--- src/rtl/data_mem_arbiter.sv ---
// Two-requester arbiter for the single-port data memory: CPU load/store path and debug/loader port.
// Each access is arbitrate (IDLE) then access (ACCESS); read data returns the cycle after ACCESS.
module data_mem_arbiter #(
    parameter int DATA_W       = 8,
    parameter int ADDR_W       = 2,
    parameter int CPU_PRIORITY = 1,
    parameter int STARVE_LIMIT = 4
) (
    input  logic              clk,
    input  logic              reset,
    input  logic              cpu_req,
    input  logic              cpu_we,
    input  logic [ADDR_W-1:0] cpu_addr,
    input  logic [DATA_W-1:0] cpu_wdata,
    output logic              cpu_gnt,
    output logic              cpu_rvalid,
    output logic [DATA_W-1:0] cpu_rdata,
    input  logic              dbg_req,
    input  logic              dbg_we,
    input  logic [ADDR_W-1:0] dbg_addr,
    input  logic [DATA_W-1:0] dbg_wdata,
    output logic              dbg_gnt,
    output logic              dbg_rvalid,
    output logic [DATA_W-1:0] dbg_rdata,
    output logic              mem_we,
    output logic [ADDR_W-1:0] mem_addr,
    output logic [DATA_W-1:0] mem_wdata,
    input  logic [DATA_W-1:0] mem_rdata,
    output logic              busy
);

    // Handshake: a requester holds req with a stable command until it sees gnt (one cycle,
    // during ACCESS); reads then get a one-cycle rvalid with rdata on the following cycle.
    // A req still high after the gnt cycle is treated as a fresh request.

    typedef enum logic {IDLE, ACCESS} state_t;

    localparam logic       PORT_CPU   = 1'b0;
    localparam logic       PORT_DBG   = 1'b1;
    localparam logic [3:0] STARVE_LIM = 4'(STARVE_LIMIT);

    state_t              state, state_next;
    logic                owner;
    logic                cmd_we;
    logic [ADDR_W-1:0]   cmd_addr;
    logic [DATA_W-1:0]   cmd_wdata;
    logic                last_winner;
    logic [3:0]          wait_cnt, wait_next;
    logic                any_req;
    logic                pick_dbg;

    always_comb begin
        any_req  = cpu_req | dbg_req;
        pick_dbg = 1'b0;
        if (dbg_req && !cpu_req) begin
            pick_dbg = 1'b1;
        end else if (dbg_req && cpu_req) begin
            if (CPU_PRIORITY != 0) pick_dbg = (wait_cnt >= STARVE_LIM);
            else                   pick_dbg = (last_winner == PORT_CPU);
        end
    end

    // Starvation counter only moves in IDLE; ACCESS cycles are not counted as waiting.
    always_comb begin
        wait_next = wait_cnt;
        if (state == IDLE) begin
            if (dbg_req && !pick_dbg) wait_next = (wait_cnt == 4'd15) ? wait_cnt : wait_cnt + 4'd1;
            else                      wait_next = 4'd0;
        end
    end

    always_comb begin
        state_next = state;
        case (state)
            IDLE:    if (any_req) state_next = ACCESS;
            ACCESS:  state_next = IDLE;
            default: state_next = IDLE;
        endcase
    end

    always_ff @(posedge clk or posedge reset) begin
        if (reset) begin
            state       <= IDLE;
            owner       <= PORT_CPU;
            cmd_we      <= 1'b0;
            cmd_addr    <= '0;
            cmd_wdata   <= '0;
            last_winner <= PORT_DBG;
            wait_cnt    <= 4'd0;
        end else begin
            state    <= state_next;
            wait_cnt <= wait_next;
            if (state == IDLE && any_req) begin
                owner       <= pick_dbg;
                last_winner <= pick_dbg;
                cmd_we      <= pick_dbg ? dbg_we    : cpu_we;
                cmd_addr    <= pick_dbg ? dbg_addr  : cpu_addr;
                cmd_wdata   <= pick_dbg ? dbg_wdata : cpu_wdata;
            end
        end
    end

    // Read return: capture at the end of ACCESS, so a reset during ACCESS drops it.
    always_ff @(posedge clk or posedge reset) begin
        if (reset) begin
            cpu_rvalid <= 1'b0;
            dbg_rvalid <= 1'b0;
            cpu_rdata  <= '0;
            dbg_rdata  <= '0;
        end else begin
            cpu_rvalid <= 1'b0;
            dbg_rvalid <= 1'b0;
            if (state == ACCESS && !cmd_we) begin
                if (owner == PORT_DBG) begin
                    dbg_rvalid <= 1'b1;
                    dbg_rdata  <= mem_rdata;
                end else begin
                    cpu_rvalid <= 1'b1;
                    cpu_rdata  <= mem_rdata;
                end
            end
        end
    end

    assign busy      = (state == ACCESS);
    assign cpu_gnt   = busy && (owner == PORT_CPU);
    assign dbg_gnt   = busy && (owner == PORT_DBG);
    assign mem_we    = busy && cmd_we;
    assign mem_addr  = cmd_addr;
    assign mem_wdata = cmd_wdata;

endmodule

--- config.mk ---
export PLATFORM = asap7
export DESIGN_NAME = data_mem_arbiter
export DESIGN_NICKNAME = d
export VERILOG_FILES = /design/src/rtl/data_mem_arbiter.sv
export SDC_FILE = /design/constraint.sdc
export NUM_CORES = 1
export LEC_CHECK = 0
export ABC_AREA = 1
export BUFFER_PORTS_ARGS = -buffer_cell BUFx2_ASAP7_75t_R
export CAP_MARGIN = 20
export CORE_ASPECT_RATIO = 1.5
export CORE_UTILIZATION = 38
export CORNER = BC
export CTS_CLUSTER_DIAMETER = 30
export DETAILED_ROUTE_END_ITERATION = 10
export RECOVER_POWER = 25
export SYNTH_ARGS = -nofsm -noshare
export SYNTH_HDL_FRONTEND = slang
export SYNTH_SLANG_ARGS = --single-unit
--- constraint.sdc ---
# times in ps, capacitances in fF
create_clock -name clk -period 170 [get_ports clk]
set_input_delay 34 -clock clk [delete_from_list [all_inputs] [get_ports clk]]
set_output_delay 34 -clock clk [all_outputs]
set_load 2 [all_outputs]
## Yosys cells after proc, flatten, opt, wreduce, memory -nomap -nowiden

Cells that the tools add are included.

- Register bits after elaboration: 35
- Output and inout bits: 32
- Word-level logic and storage cells: 44

- Add/sub/neg operators: 1
- Magnitude comparators: 1
- Equality and inequality tests: 2
- Muxes and demuxes: 13
- Bitwise logic cells: 3
- Reductions and logical operators: 14

Operators with widths:

| operator | count |
|---|---|
| 1-bit logical AND | 8 |
| 1-bit two-way mux | 8 |
| 4-bit two-way mux | 2 |
| 8-bit two-way mux | 1 |
| 2-bit AND reduction | 3 |
| 4-bit by 1-bit adder with 4-bit output (second input constant) | 1 |
| 4-bit equality test (second input constant) | 1 |
| 4-bit by 3-bit greater-or-equal comparator with 1-bit output (second input constant) | 1 |
| 1-bit logical NOT | 3 |
| 2-bit two-way mux | 1 |
| 2-bit inequality test (second input constant) | 1 |
| 1-bit inverter | 2 |
| 1-bit case mux with 2 select lines | 1 |
| 1-bit bitwise OR | 1 |

## Longest topological paths before layout

Gate-level depths: netlist (run 1).

- Depth in word-level cells: 7
- Gate-level depth with buffers: 7
- Gate-level depth less buffers: 5

## Worst setup path after synthesis (run 1)

Ideal clock, no wire load.

- Path kind: register -> register
- Start: register state, in the netlist busy
- End: register cmd_we
- Data arrival time: 139.2 ps
- Setup slack: 15.7 ps
- Cell stages (with the launch flop): 7
- Path buffers: 2
- Path through: DFFASRHQNx1 BUFx6f INVx5 AOI21x1 BUFx12f OAI21x1 OAI21x1

- Longest elaborated chain between the ends: 2

RTL lines:

| what | line | text |
|---|---|---|
| start, declared | 42 | `state_t state, state_next;` |
| start signal, assigned | 91 | `state <= state_next;` |
| 1-bit inverter (no line) | - |  |
| 1-bit logical AND | 93 | `if (state == IDLE && any_req) begin` |
| end signal, assigned | 96 | `cmd_we <= pick_dbg ? dbg_we : cpu_we;` |
| end, declared | 44 | `logic cmd_we;` |

No other way between the ends.
A chain may end at the register's enable or synchronous reset.

## Worst setup path in the final report (run 1)

- Start: register state, in the netlist busy
- End: output port dbg_gnt

- Longest elaborated chain between the ends: 1

RTL lines:

| what | line | text |
|---|---|---|
| 1-bit logical AND | 127 | `assign dbg_gnt = busy && (owner == PORT_DBG);` |
| end, declared | 22 | `output logic dbg_gnt,` |

No other way between the ends.

==> results of run 1 <==
cell usage in the layout (no fill, tap or decap):
cell          n
TIEHIx1      34
AO21x1        1
BUFx6f        4
BUFx2        70
OR2x2         1
INVx4         1
BUFx3         6
INVx5         1
OAI21x1      31
NOR2x2        1
OA21x2        8
AOI21x1       2
XNOR2x2       1
INVx1        33
NAND2x2       1
DFFASRHQNx1  34
AND2x2        1
NAND2x1      30
NOR2x1       18
XOR2x2        1
AND3x1        1
BUFx12        2
worst min-delay path by stage:
stage | start | endpoint | slack (ps)
floorplan | mem_rdata[0] | cpu_rdata[0] | 36
global placement | cpu_rdata[1] | cpu_rdata[1] | 38
detailed placement | cpu_rdata[2] | cpu_rdata[2] | 38
CTS | dbg_wdata[6] | mem_wdata[6] | 7
global route | dbg_addr[1] | mem_addr[1] | 6
finish | dbg_wdata[6] | mem_wdata[6] | 8
metrics by stage:
| stage | setup WS (ps) | TNS, ps | cell area (sq um) |
|---|---|---|---|
| floorplan | 15.7 | 0 | 26.7 |
| global placement | 13.2 | 0 | 33.5 |
| detailed placement | 11.5 | 0 | 33.5 |
| CTS | -0.410 | -0.410 | 34.5 |
| global route | -6.08 | -12.5 | 34.6 |
| finish | 0.421 | 0 | 34.6 |
state kept, by name (all words and copies together) (netlist names):
| name | cells |
|---|---|
| busy | 1 |
| mem_wdata | 8 |
| mem_addr | 2 |
| cpu_rdata | 8 |
| dbg_rdata | 8 |
| dbg_rvalid | 1 |
| wait_cnt | 3 |
| cmd_we | 1 |
| owner | 1 |
| cpu_rvalid | 1 |
metal layers:
layer	track usage (%)	up-vias	share of wire [%]
M1	-	702	-
M2	11.3	867	37
M3	11.8	99	47
M4	3.20	26	11
M5	2.32	0	4.8
M6	0	0	0
M7	0	-	0
cell families after synthesis:
group,synth area share [%]
buf+inv,9.98
xor+xnor,1.27
simple gates,18.8
other cells,0.173
compound gates,18.8
flops,51.0
critical path, stage by stage (launching register included):
cell         delay [ps]
DFFASRHQNx1          45
BUFx3                21
NOR2x2               13
BUFx2                19
where the power goes:
group | internal [mW] | leakage [nW] | switching [mW] | total, mW
Combinational | 0.222 | 10.6 | 0.232 | 0.454
Clock | 0.119 | 0.674 | 0.0965 | 0.215
Sequential | 0.406 | 3.94 | 0.0693 | 0.475
repair_timing:
action | CTS | global route
setup buffers | 1 | 2
gates resized for setup | 1 | 0
setup endpoints to repair | 2 | 3
final cells by class:
| class | instances | area (sq um) |
|---|---|---|
| fill | 371 | 29.4 |
| sequential | 34 | 12.9 |
| multi-input combinational | 97 | 9.83 |
| timing repair buffer | 75 | 5.85 |
| tap | 72 | 2.10 |
| inverter | 35 | 1.63 |
| tie | 34 | 1.49 |
| clock buffer | 7 | 0.831 |
==> impl_metrics.tcl, run 1 <==
set metrics [dict create \
    slew_violations 0 \
    cp.arrival_ps 136 \
    rsz0062_at_grt "yes" \
    status "complete, no violations" \
    m4WireLength_um 48 \
    postCtsHoldBufs 0 \
    p_per_area_nw_per_um2 33100 \
    area_growth_pct 36.9 \
    clock_latency_ps 37 \
    start_util_pct 39.5 \
    row_count 36 \
    maxCapViolations 0 \
    r2r_slack_ps 14 \
    netlist_instances 174 \
    hold_violations 0 \
    cts_sinks 34 \
    synth_largest_area_cell "DFFASRHQNx1" \
    finalCriticalPeriod_ps 170 \
    grt_max_degree 35 \
    yosys_warnings 1 \
    clockBufferDepth 2 \
    fin_nets 316 \
    yosys.cell_types.count 22 \
    gp_congestion 0.532 \
    syn_area_sq_um 25.3 \
    die_area_sq_um 104 \
    peakVddDrop_uv 6400 \
    hold_ws_ps 8.16 \
    post_drt_wl_per_cell_um 1.29 \
    ys_top_cells_by_area "DFFASRHQNx1, OAI21x1, NAND2x1" \
    grt_usage_pct 5.84 \
    drive_gt1_share_pct 34.8 \
    ctsRootBufferMaster "BUFx2" \
    hp-class "primary input to flop" \
    synth-main-ff-cell "DFFASRHQNx1" \
    die_w_um 8.66 \
    cts_buffers 5 \
    drtPass1Iterations 2 \
    drt.antenna.violating_nets 0 \
    crit_fanout 6 \
    finalCritPeriodShare_pct 99.8 \
    coreArea_sq_um 64.0 \
    placed_cells 344 \
    io_pins 66 \
    p_leak_nw 15.2 \
    r2r-start "busy" \
    die_y_um 12.0 \
    via_count 1694 \
    cp-startpoint "busy" \
    critPathCaptureType "output port" \
    dp_hpwl_um 371 \
    timing.fmax_mhz 5900 \
    finalSetupViolCount 0 \
    p_total_mw 1.14 \
    clkTransAtPathRegs_ps 22 \
    postSynthAreaPerCell_sq_um 0.145 \
    critical_path_class "flop to output port" \
    grt_overflow 0 \
    cp.required_ps 136 \
    start_kind "flop" \
    wl_m2_um 169 \
    min_path_cells 3 \
    first_iter_violations 36 \
    vias_per_cell 4.79 \
    utilization_pct 54.1 \
    grt_pass1_wl_um 786 \
    drcViolationCount 0 \
    routed_wl_um 455 \
    synth.top_cell.area_share_pct 51.0 \
    antenna_cells 0 \
    cts_tree "done" \
    reg2reg_to "mem_wdata[5]" \
    relSlewSlack_pct 63.7 \
    final_cells 354 \
    synth_commonest_cells "DFFASRHQNx1, INVx1, OAI21x1, NAND2x1, NOR2x1" \
    endpoint "dbg_gnt" \
    rr_worst_depth 6 \
    numPortBuffers 65 \
    grt_pass1_vias 1775 \
    synthArstFlopShare_pct 100 \
    worst_slew_pin_slew_ps 116 \
    cts.htree.levels 2 \
    synth.most_common_cell "DFFASRHQNx1" \
    ys_seq_area_share_pct 51.0 \
    clock_skew_ps 3.52 \
    wl_m3_um 215 \
    synth_seq_cells 34 \
]
Note: power is estimated with default switching activity, not from simulation.
==> run 2, diff against run 1 <==
--- a/config.mk
+++ b/config.mk
@@ -8,11 +8,15 @@
 export ABC_AREA = 1
 export BUFFER_PORTS_ARGS = -buffer_cell BUFx2_ASAP7_75t_R
 export CAP_MARGIN = 20
+export CELL_PAD_IN_SITES_DETAIL_PLACEMENT = 1
+export CELL_PAD_IN_SITES_GLOBAL_PLACEMENT = 1
 export CORE_ASPECT_RATIO = 1.5
+export CORE_MARGIN = 0.5
 export CORE_UTILIZATION = 38
 export CORNER = BC
 export CTS_CLUSTER_DIAMETER = 30
 export DETAILED_ROUTE_END_ITERATION = 10
+export PLACE_DENSITY_LB_ADDON = 0.1
 export RECOVER_POWER = 25
 export SYNTH_ARGS = -nofsm -noshare
 export SYNTH_HDL_FRONTEND = slang
==> impl_metrics.tcl, run 2 (same netlist as run 1, synthesis figures left out) <==
set metrics [dict create \
    status "finished with violations" \
    violations "setup timing" \
    gp_congestion 0.527 \
    finalSetupViolCount 1 \
    mostFrequentLayoutCell "BUFx2" \
    min_to "mem_wdata[2]" \
    numPortBuffers 65 \
    antenna_cells 0 \
    r2r-start "busy" \
    ctsRootBufferMaster "BUFx2" \
    min_path_cells 3 \
    highest_layer "M5" \
    cts_sinks 34 \
    finalCritPeriodShare_pct 101 \
    clock_skew_ps 2.79 \
    r2r_slack_ps 10 \
    timing.fmax_mhz 5830 \
    grt_usage_pct 7.73 \
    grt_max_degree 25 \
    m4WireLength_um 36 \
    row_count 36 \
    start_kind "flop" \
    drtPass1Iterations 2 \
    hold_ws_ps 7.69 \
    fin_nets 315 \
    hold_path.startpoint "dbg_wdata[2]" \
    area_growth_pct 36.6 \
    postCtsHoldBufs 0 \
    critical_path_class "flop to output port" \
    routed_wl_um 486 \
    via_count 1776 \
    relSlewSlack_pct 74.7 \
    cp.required_ps 136 \
    slew_violations 0 \
    seqCellArea_sq_um 12.9 \
    crit_fanout 6 \
    grt_overflow 0 \
    grt_pass1_wl_um 819 \
    cp.arrival_ps 137 \
    cts.htree.levels 2 \
    p_leak_nw 15.1 \
    maxCapViolations 0 \
    clockBufferDepth 2 \
    crit_chain "BUFx3 -> NOR2x2 -> BUFx2" \
    post_drt_wl_per_cell_um 1.37 \
    p_per_area_nw_per_um2 33100 \
    cts_tree "done" \
    drt.antenna.violating_nets 0 \
    rr_worst_depth 7 \
    io_pins 66 \
    drive_gt1_share_pct 34.8 \
    die_w_um 7.66 \
    coreArea_sq_um 64.0 \
    most-common-layout-cells "BUFx2, DFFASRHQNx1, TIEHIx1, INVx1, OAI21x1" \
    cp_slowest_cell "DFFASRHQNx1" \
    die_area_sq_um 84.2 \
    clkTransAtPathRegs_ps 23 \
    rsz0062_at_grt "yes" \
    cts_buffers 5 \
    worst_slew_pin_slew_ps 80.9 \
    first_iter_violations 10 \
    clock_latency_ps 37 \
    utilization_pct 53.9 \
    crit_family "flip-flops" \
    hp-class "primary input to flop" \
    fin_ws_ps -1.42 \
    reg2reg_to "cpu_rdata[0]" \
    vias_per_cell 5.02 \
    wl_m3_um 265 \
    wl_m2_um 162 \
    multi_input_area_sq_um 9.83 \
    finalCriticalPeriod_ps 171 \
    start_util_pct 39.5 \
    n_fill_cell 492 \
    dp_hpwl_um 392 \
    grt_pass1_vias 1940 \
    tns_ps -1.42 \
    drcViolationCount 0 \
    hold_violations 0 \
    path_buf_inv 2 \
    p_total_mw 1.14 \
    peakVddDrop_uv 5760 \
    cpPeakStageDelay_ps 46 \
    critPathCaptureType "output port" \
    die_y_um 11.0 \
]
## run 2: cell types whose count changed in the layout (fill, tap and decap cells not counted)
cell | previous run | this run
BUFx8 | 0 | 1
BUFx3 | 6 | 5
BUFx2 | 70 | 71
BUFx12 | 2 | 1
## run 2: per-layer routing
metal | vias to the layer above | global-route usage (%)
M2 | 952 | 13.9
M4 | 32 | 2.71
M6 | 0 | 0
M3 | 91 | 17.8
M5 | 0 | 3.03
M7 | - | 0
M1 | 701 | -
## run 2: how the worst max path moves through the flow
stage	from	slack (ps)	cells after the start	to
6_report	busy	-1	3	dbg_gnt
3_5_place_dp	busy	10	5	dbg_rdata[0]
2_1_floorplan	busy	16	6	cmd_we
3_3_place_gp	busy	13	5	dbg_rdata[0]
4_1_cts	busy	-3	3	dbg_gnt
5_1_grt	busy	-7	3	dbg_gnt
## run 2: final cells by class
class                      count  share of cell area [%]
timing repair buffer          74                    16.7
multi-input combinational     97                    28.5
inverter                      35                    4.73
clock buffer                   8                    2.45
tap                           72                    6.08
tie                           34                    4.31
sequential                    34                    37.3
## run 2: worst reg2reg max path: cells and delay by family (launching register included)
kind	cells	stage delay (ps)
buf+inv	4	60
simple gates	2	34
flops	1	46
compound gates	1	7
## run 2: what timing repair did
action                     4_1_cts  5_1_grt
gates resized for setup          1        0
setup endpoints to repair        3        3
pin swaps                        0        0
setup buffers                    2        0
## run 2: where the power goes
part	switching, mW	total [mW]	internal (mW)
Sequential	0.0703	0.476	0.405
Combinational	0.235	0.456	0.221
Clock	0.0994	0.212	0.113
Total	0.404	1.14	0.739
## run 2: per-stage QoR
| step | std cells | instance area (sq um) | setup slack (ps) |
|---|---|---|---|
| floorplan | 207 | 26.7 | 15.7 |
| global placement | 344 | 33.6 | 13.0 |
| detailed placement | 344 | 33.6 | 10.3 |
| CTS | 354 | 34.6 | -2.65 |
| global route | 354 | 34.5 | -6.62 |
| finish | 354 | 34.5 | -1.42 |
==> run 3, diff against run 2 <==
--- a/config.mk
+++ b/config.mk
@@ -12,7 +12,7 @@
 export CELL_PAD_IN_SITES_GLOBAL_PLACEMENT = 1
 export CORE_ASPECT_RATIO = 1.5
 export CORE_MARGIN = 0.5
-export CORE_UTILIZATION = 38
+export CORE_UTILIZATION = 40
 export CORNER = BC
 export CTS_CLUSTER_DIAMETER = 30
 export DETAILED_ROUTE_END_ITERATION = 10
==> constraint.sdc (replaced) <==
# times in ps, capacitances in fF
create_clock -name clk -period 160 [get_ports clk]
set_input_delay 32 -clock clk [delete_from_list [all_inputs] [get_ports clk]]
set_output_delay 32 -clock clk [all_outputs]
set_load 2 [all_outputs]
==> impl_metrics.tcl, run 3 (same netlist as run 1, synthesis figures left out) <==
set metrics [dict create \
    status "finished with violations" \
    violations "setup timing" \
    most-common-layout-cells "BUFx2, DFFASRHQNx1, TIEHIx1, INVx1, OAI21x1" \
    cts_tree "done" \
    finalCriticalPeriod_ps 174 \
    endpoint "mem_we" \
    cp_slowest_cell "DFFASRHQNx1" \
    slew_violations 0 \
    p_per_area_nw_per_um2 33400 \
    hp-class "primary input to flop" \
    via_count 1813 \
    drt.antenna.violating_nets 0 \
    routed_wl_um 508 \
    cp-startpoint "busy" \
    rr_worst_depth 6 \
    row_count 35 \
    numPortBuffers 65 \
    dp_slack_ps 2.74 \
    hold_ws_ps 5.43 \
    drive_gt1_share_pct 37.7 \
    cp.required_ps 128 \
    die_y_um 10.7 \
    start_kind "flop" \
    ctsRootBufferMaster "BUFx2" \
    area_growth_pct 40.2 \
    io_pins 66 \
    seqPwrFrac_pct 42.8 \
    post_drt_wl_per_cell_um 1.40 \
    crit_family "flip-flops" \
    crit_fanout 3 \
    final_cells 362 \
    tns_ps -98.9 \
    placed_cells 343 \
    clockBufferDepth 2 \
    clkTransAtPathRegs_ps 22 \
    mostFrequentLayoutCell "BUFx2" \
    gp_congestion 0.530 \
    cp.arrival_ps 142 \
    clkPwrFrac_pct 13.4 \
    die_w_um 7.49 \
    wl_m2_um 168 \
    coreArea_sq_um 60.7 \
    first_iter_violations 20 \
    die_area_sq_um 80.4 \
    fin_ws_ps -14.4 \
    r2r-start "busy" \
    relSlewSlack_pct 64.0 \
    crit_top_cell "BUFx3" \
    antenna_cells 0 \
    grt_pass1_wl_um 822 \
    peakVddDrop_uv 5000 \
    p_sw_share_pct 36.8 \
    rsz0062_at_grt "yes" \
    grt_usage_pct 8.10 \
    clock_latency_ps 37 \
    cts.htree.levels 2 \
    wl_m3_um 285 \
    cts_buffers 5 \
    critPathCaptureType "output port" \
    p_leak_nw 16.1 \
    critical_path_class "flop to output port" \
    vias_per_cell 5.01 \
    clock_skew_ps 3.31 \
    cts_sinks 34 \
    drcViolationCount 0 \
    m4WireLength_um 28 \
    reg2reg_to "dbg_rdata[0]" \
    finalSetupViolCount 11 \
    start_util_pct 41.6 \
    crit_chain "BUFx3 -> NOR2x1 -> BUFx3" \
    p_comb_share_pct 43.8 \
    worstSetupPathDepth 3 \
    r2r_slack_ps -9 \
    grt_pass1_vias 1915 \
    grt_max_degree 35 \
    p_int_mw 0.749 \
    grt_overflow 0 \
    maxCapViolations 0 \
    p_sw_mw 0.436 \
    timing.fmax_mhz 5730 \
    hold_violations 0 \
    worst_slew_pin_slew_ps 115 \
    drtPass1Iterations 3 \
    postCtsHoldBufs 0 \
    finalCritPeriodShare_pct 109 \
    dp_hpwl_um 373 \
    fin_nets 326 \
    path_buf_inv 2 \
    utilization_pct 58.4 \
    cpPeakStageDelay_ps 58 \
]
-- run 3: cell types whose count changed in the layout (fill, tap and decap cells not counted) --
cell	change
BUFx8	-1
AND3x1	-1
NAND2x2	+1
AND3x2	+1
AND2x4	+1
BUFx12	-1
AND2x2	-1
BUFx3	+10
BUFx6f	+3
NAND2x1	-1
BUFx2	-1
-- run 3: through the flow --
stage,cell area [sq um],power (mW)
final,35.4,1.18
after global routing,35.4,1.23
after CTS,34.7,1.17
after detailed placement,33.5,1.00
after global placement,33.5,0.991
after floorplan,26.7,0.843
-- run 3: timing repair --
action                                  in CTS  in global routing
setup buffers                                5                  5
resized for setup                            9                  7
pin swaps                                    0                  1
gates cloned                                 0                  2
endpoints found under the setup margin      11                 27
-- run 3: worst register-to-register path, delay by kind of cell, from the launching register on --
kind            cells  stage delay, ps
simple gates        3              44
compound gates      1              17
buf+inv             2              37
flops               1              58
-- run 3: power by group through the flow --
stage | combinational (mW) | sequential, mW | clock (mW)
after global placement | 0.476 | 0.515 | 0
after floorplan | 0.337 | 0.506 | 0
after CTS | 0.502 | 0.507 | 0.160
after global routing | 0.545 | 0.513 | 0.168
after detailed placement | 0.482 | 0.517 | 0
final | 0.518 | 0.507 | 0.159
-- run 3: worst min-delay path by stage --
stage / from / endpoint / cells past startpoint
after detailed placement: cpu_rdata[5] / cpu_rdata[5] / 1
after global routing: dbg_wdata[2] / mem_wdata[2] / 3
after floorplan: mem_rdata[0] / cpu_rdata[0] / 2
after CTS: dbg_wdata[2] / mem_wdata[2] / 3
final: dbg_wdata[2] / mem_wdata[2] / 3
after global placement: cpu_rdata[3] / cpu_rdata[3] / 1
-- run 3: per-layer routing --
metal  track usage, %  share of wire [%]
M2               14.6                 33
M3               18.6                 56
M4               3.03                5.5
M5               3.13                4.9
M6                  0                  0
M7                  0                  0
-- run 3: layout make-up --
cell class | instances | area [sq um]
Tap cell | 70 | 2.04
Clock buffer | 7 | 0.510
Fill cell | 478 | 25.3
Timing Repair Buffer | 85 | 6.93
Inverter | 35 | 1.63
Sequential cell | 34 | 12.9
Multi-Input combinational cell | 97 | 9.96
Tie cell | 34 | 1.49
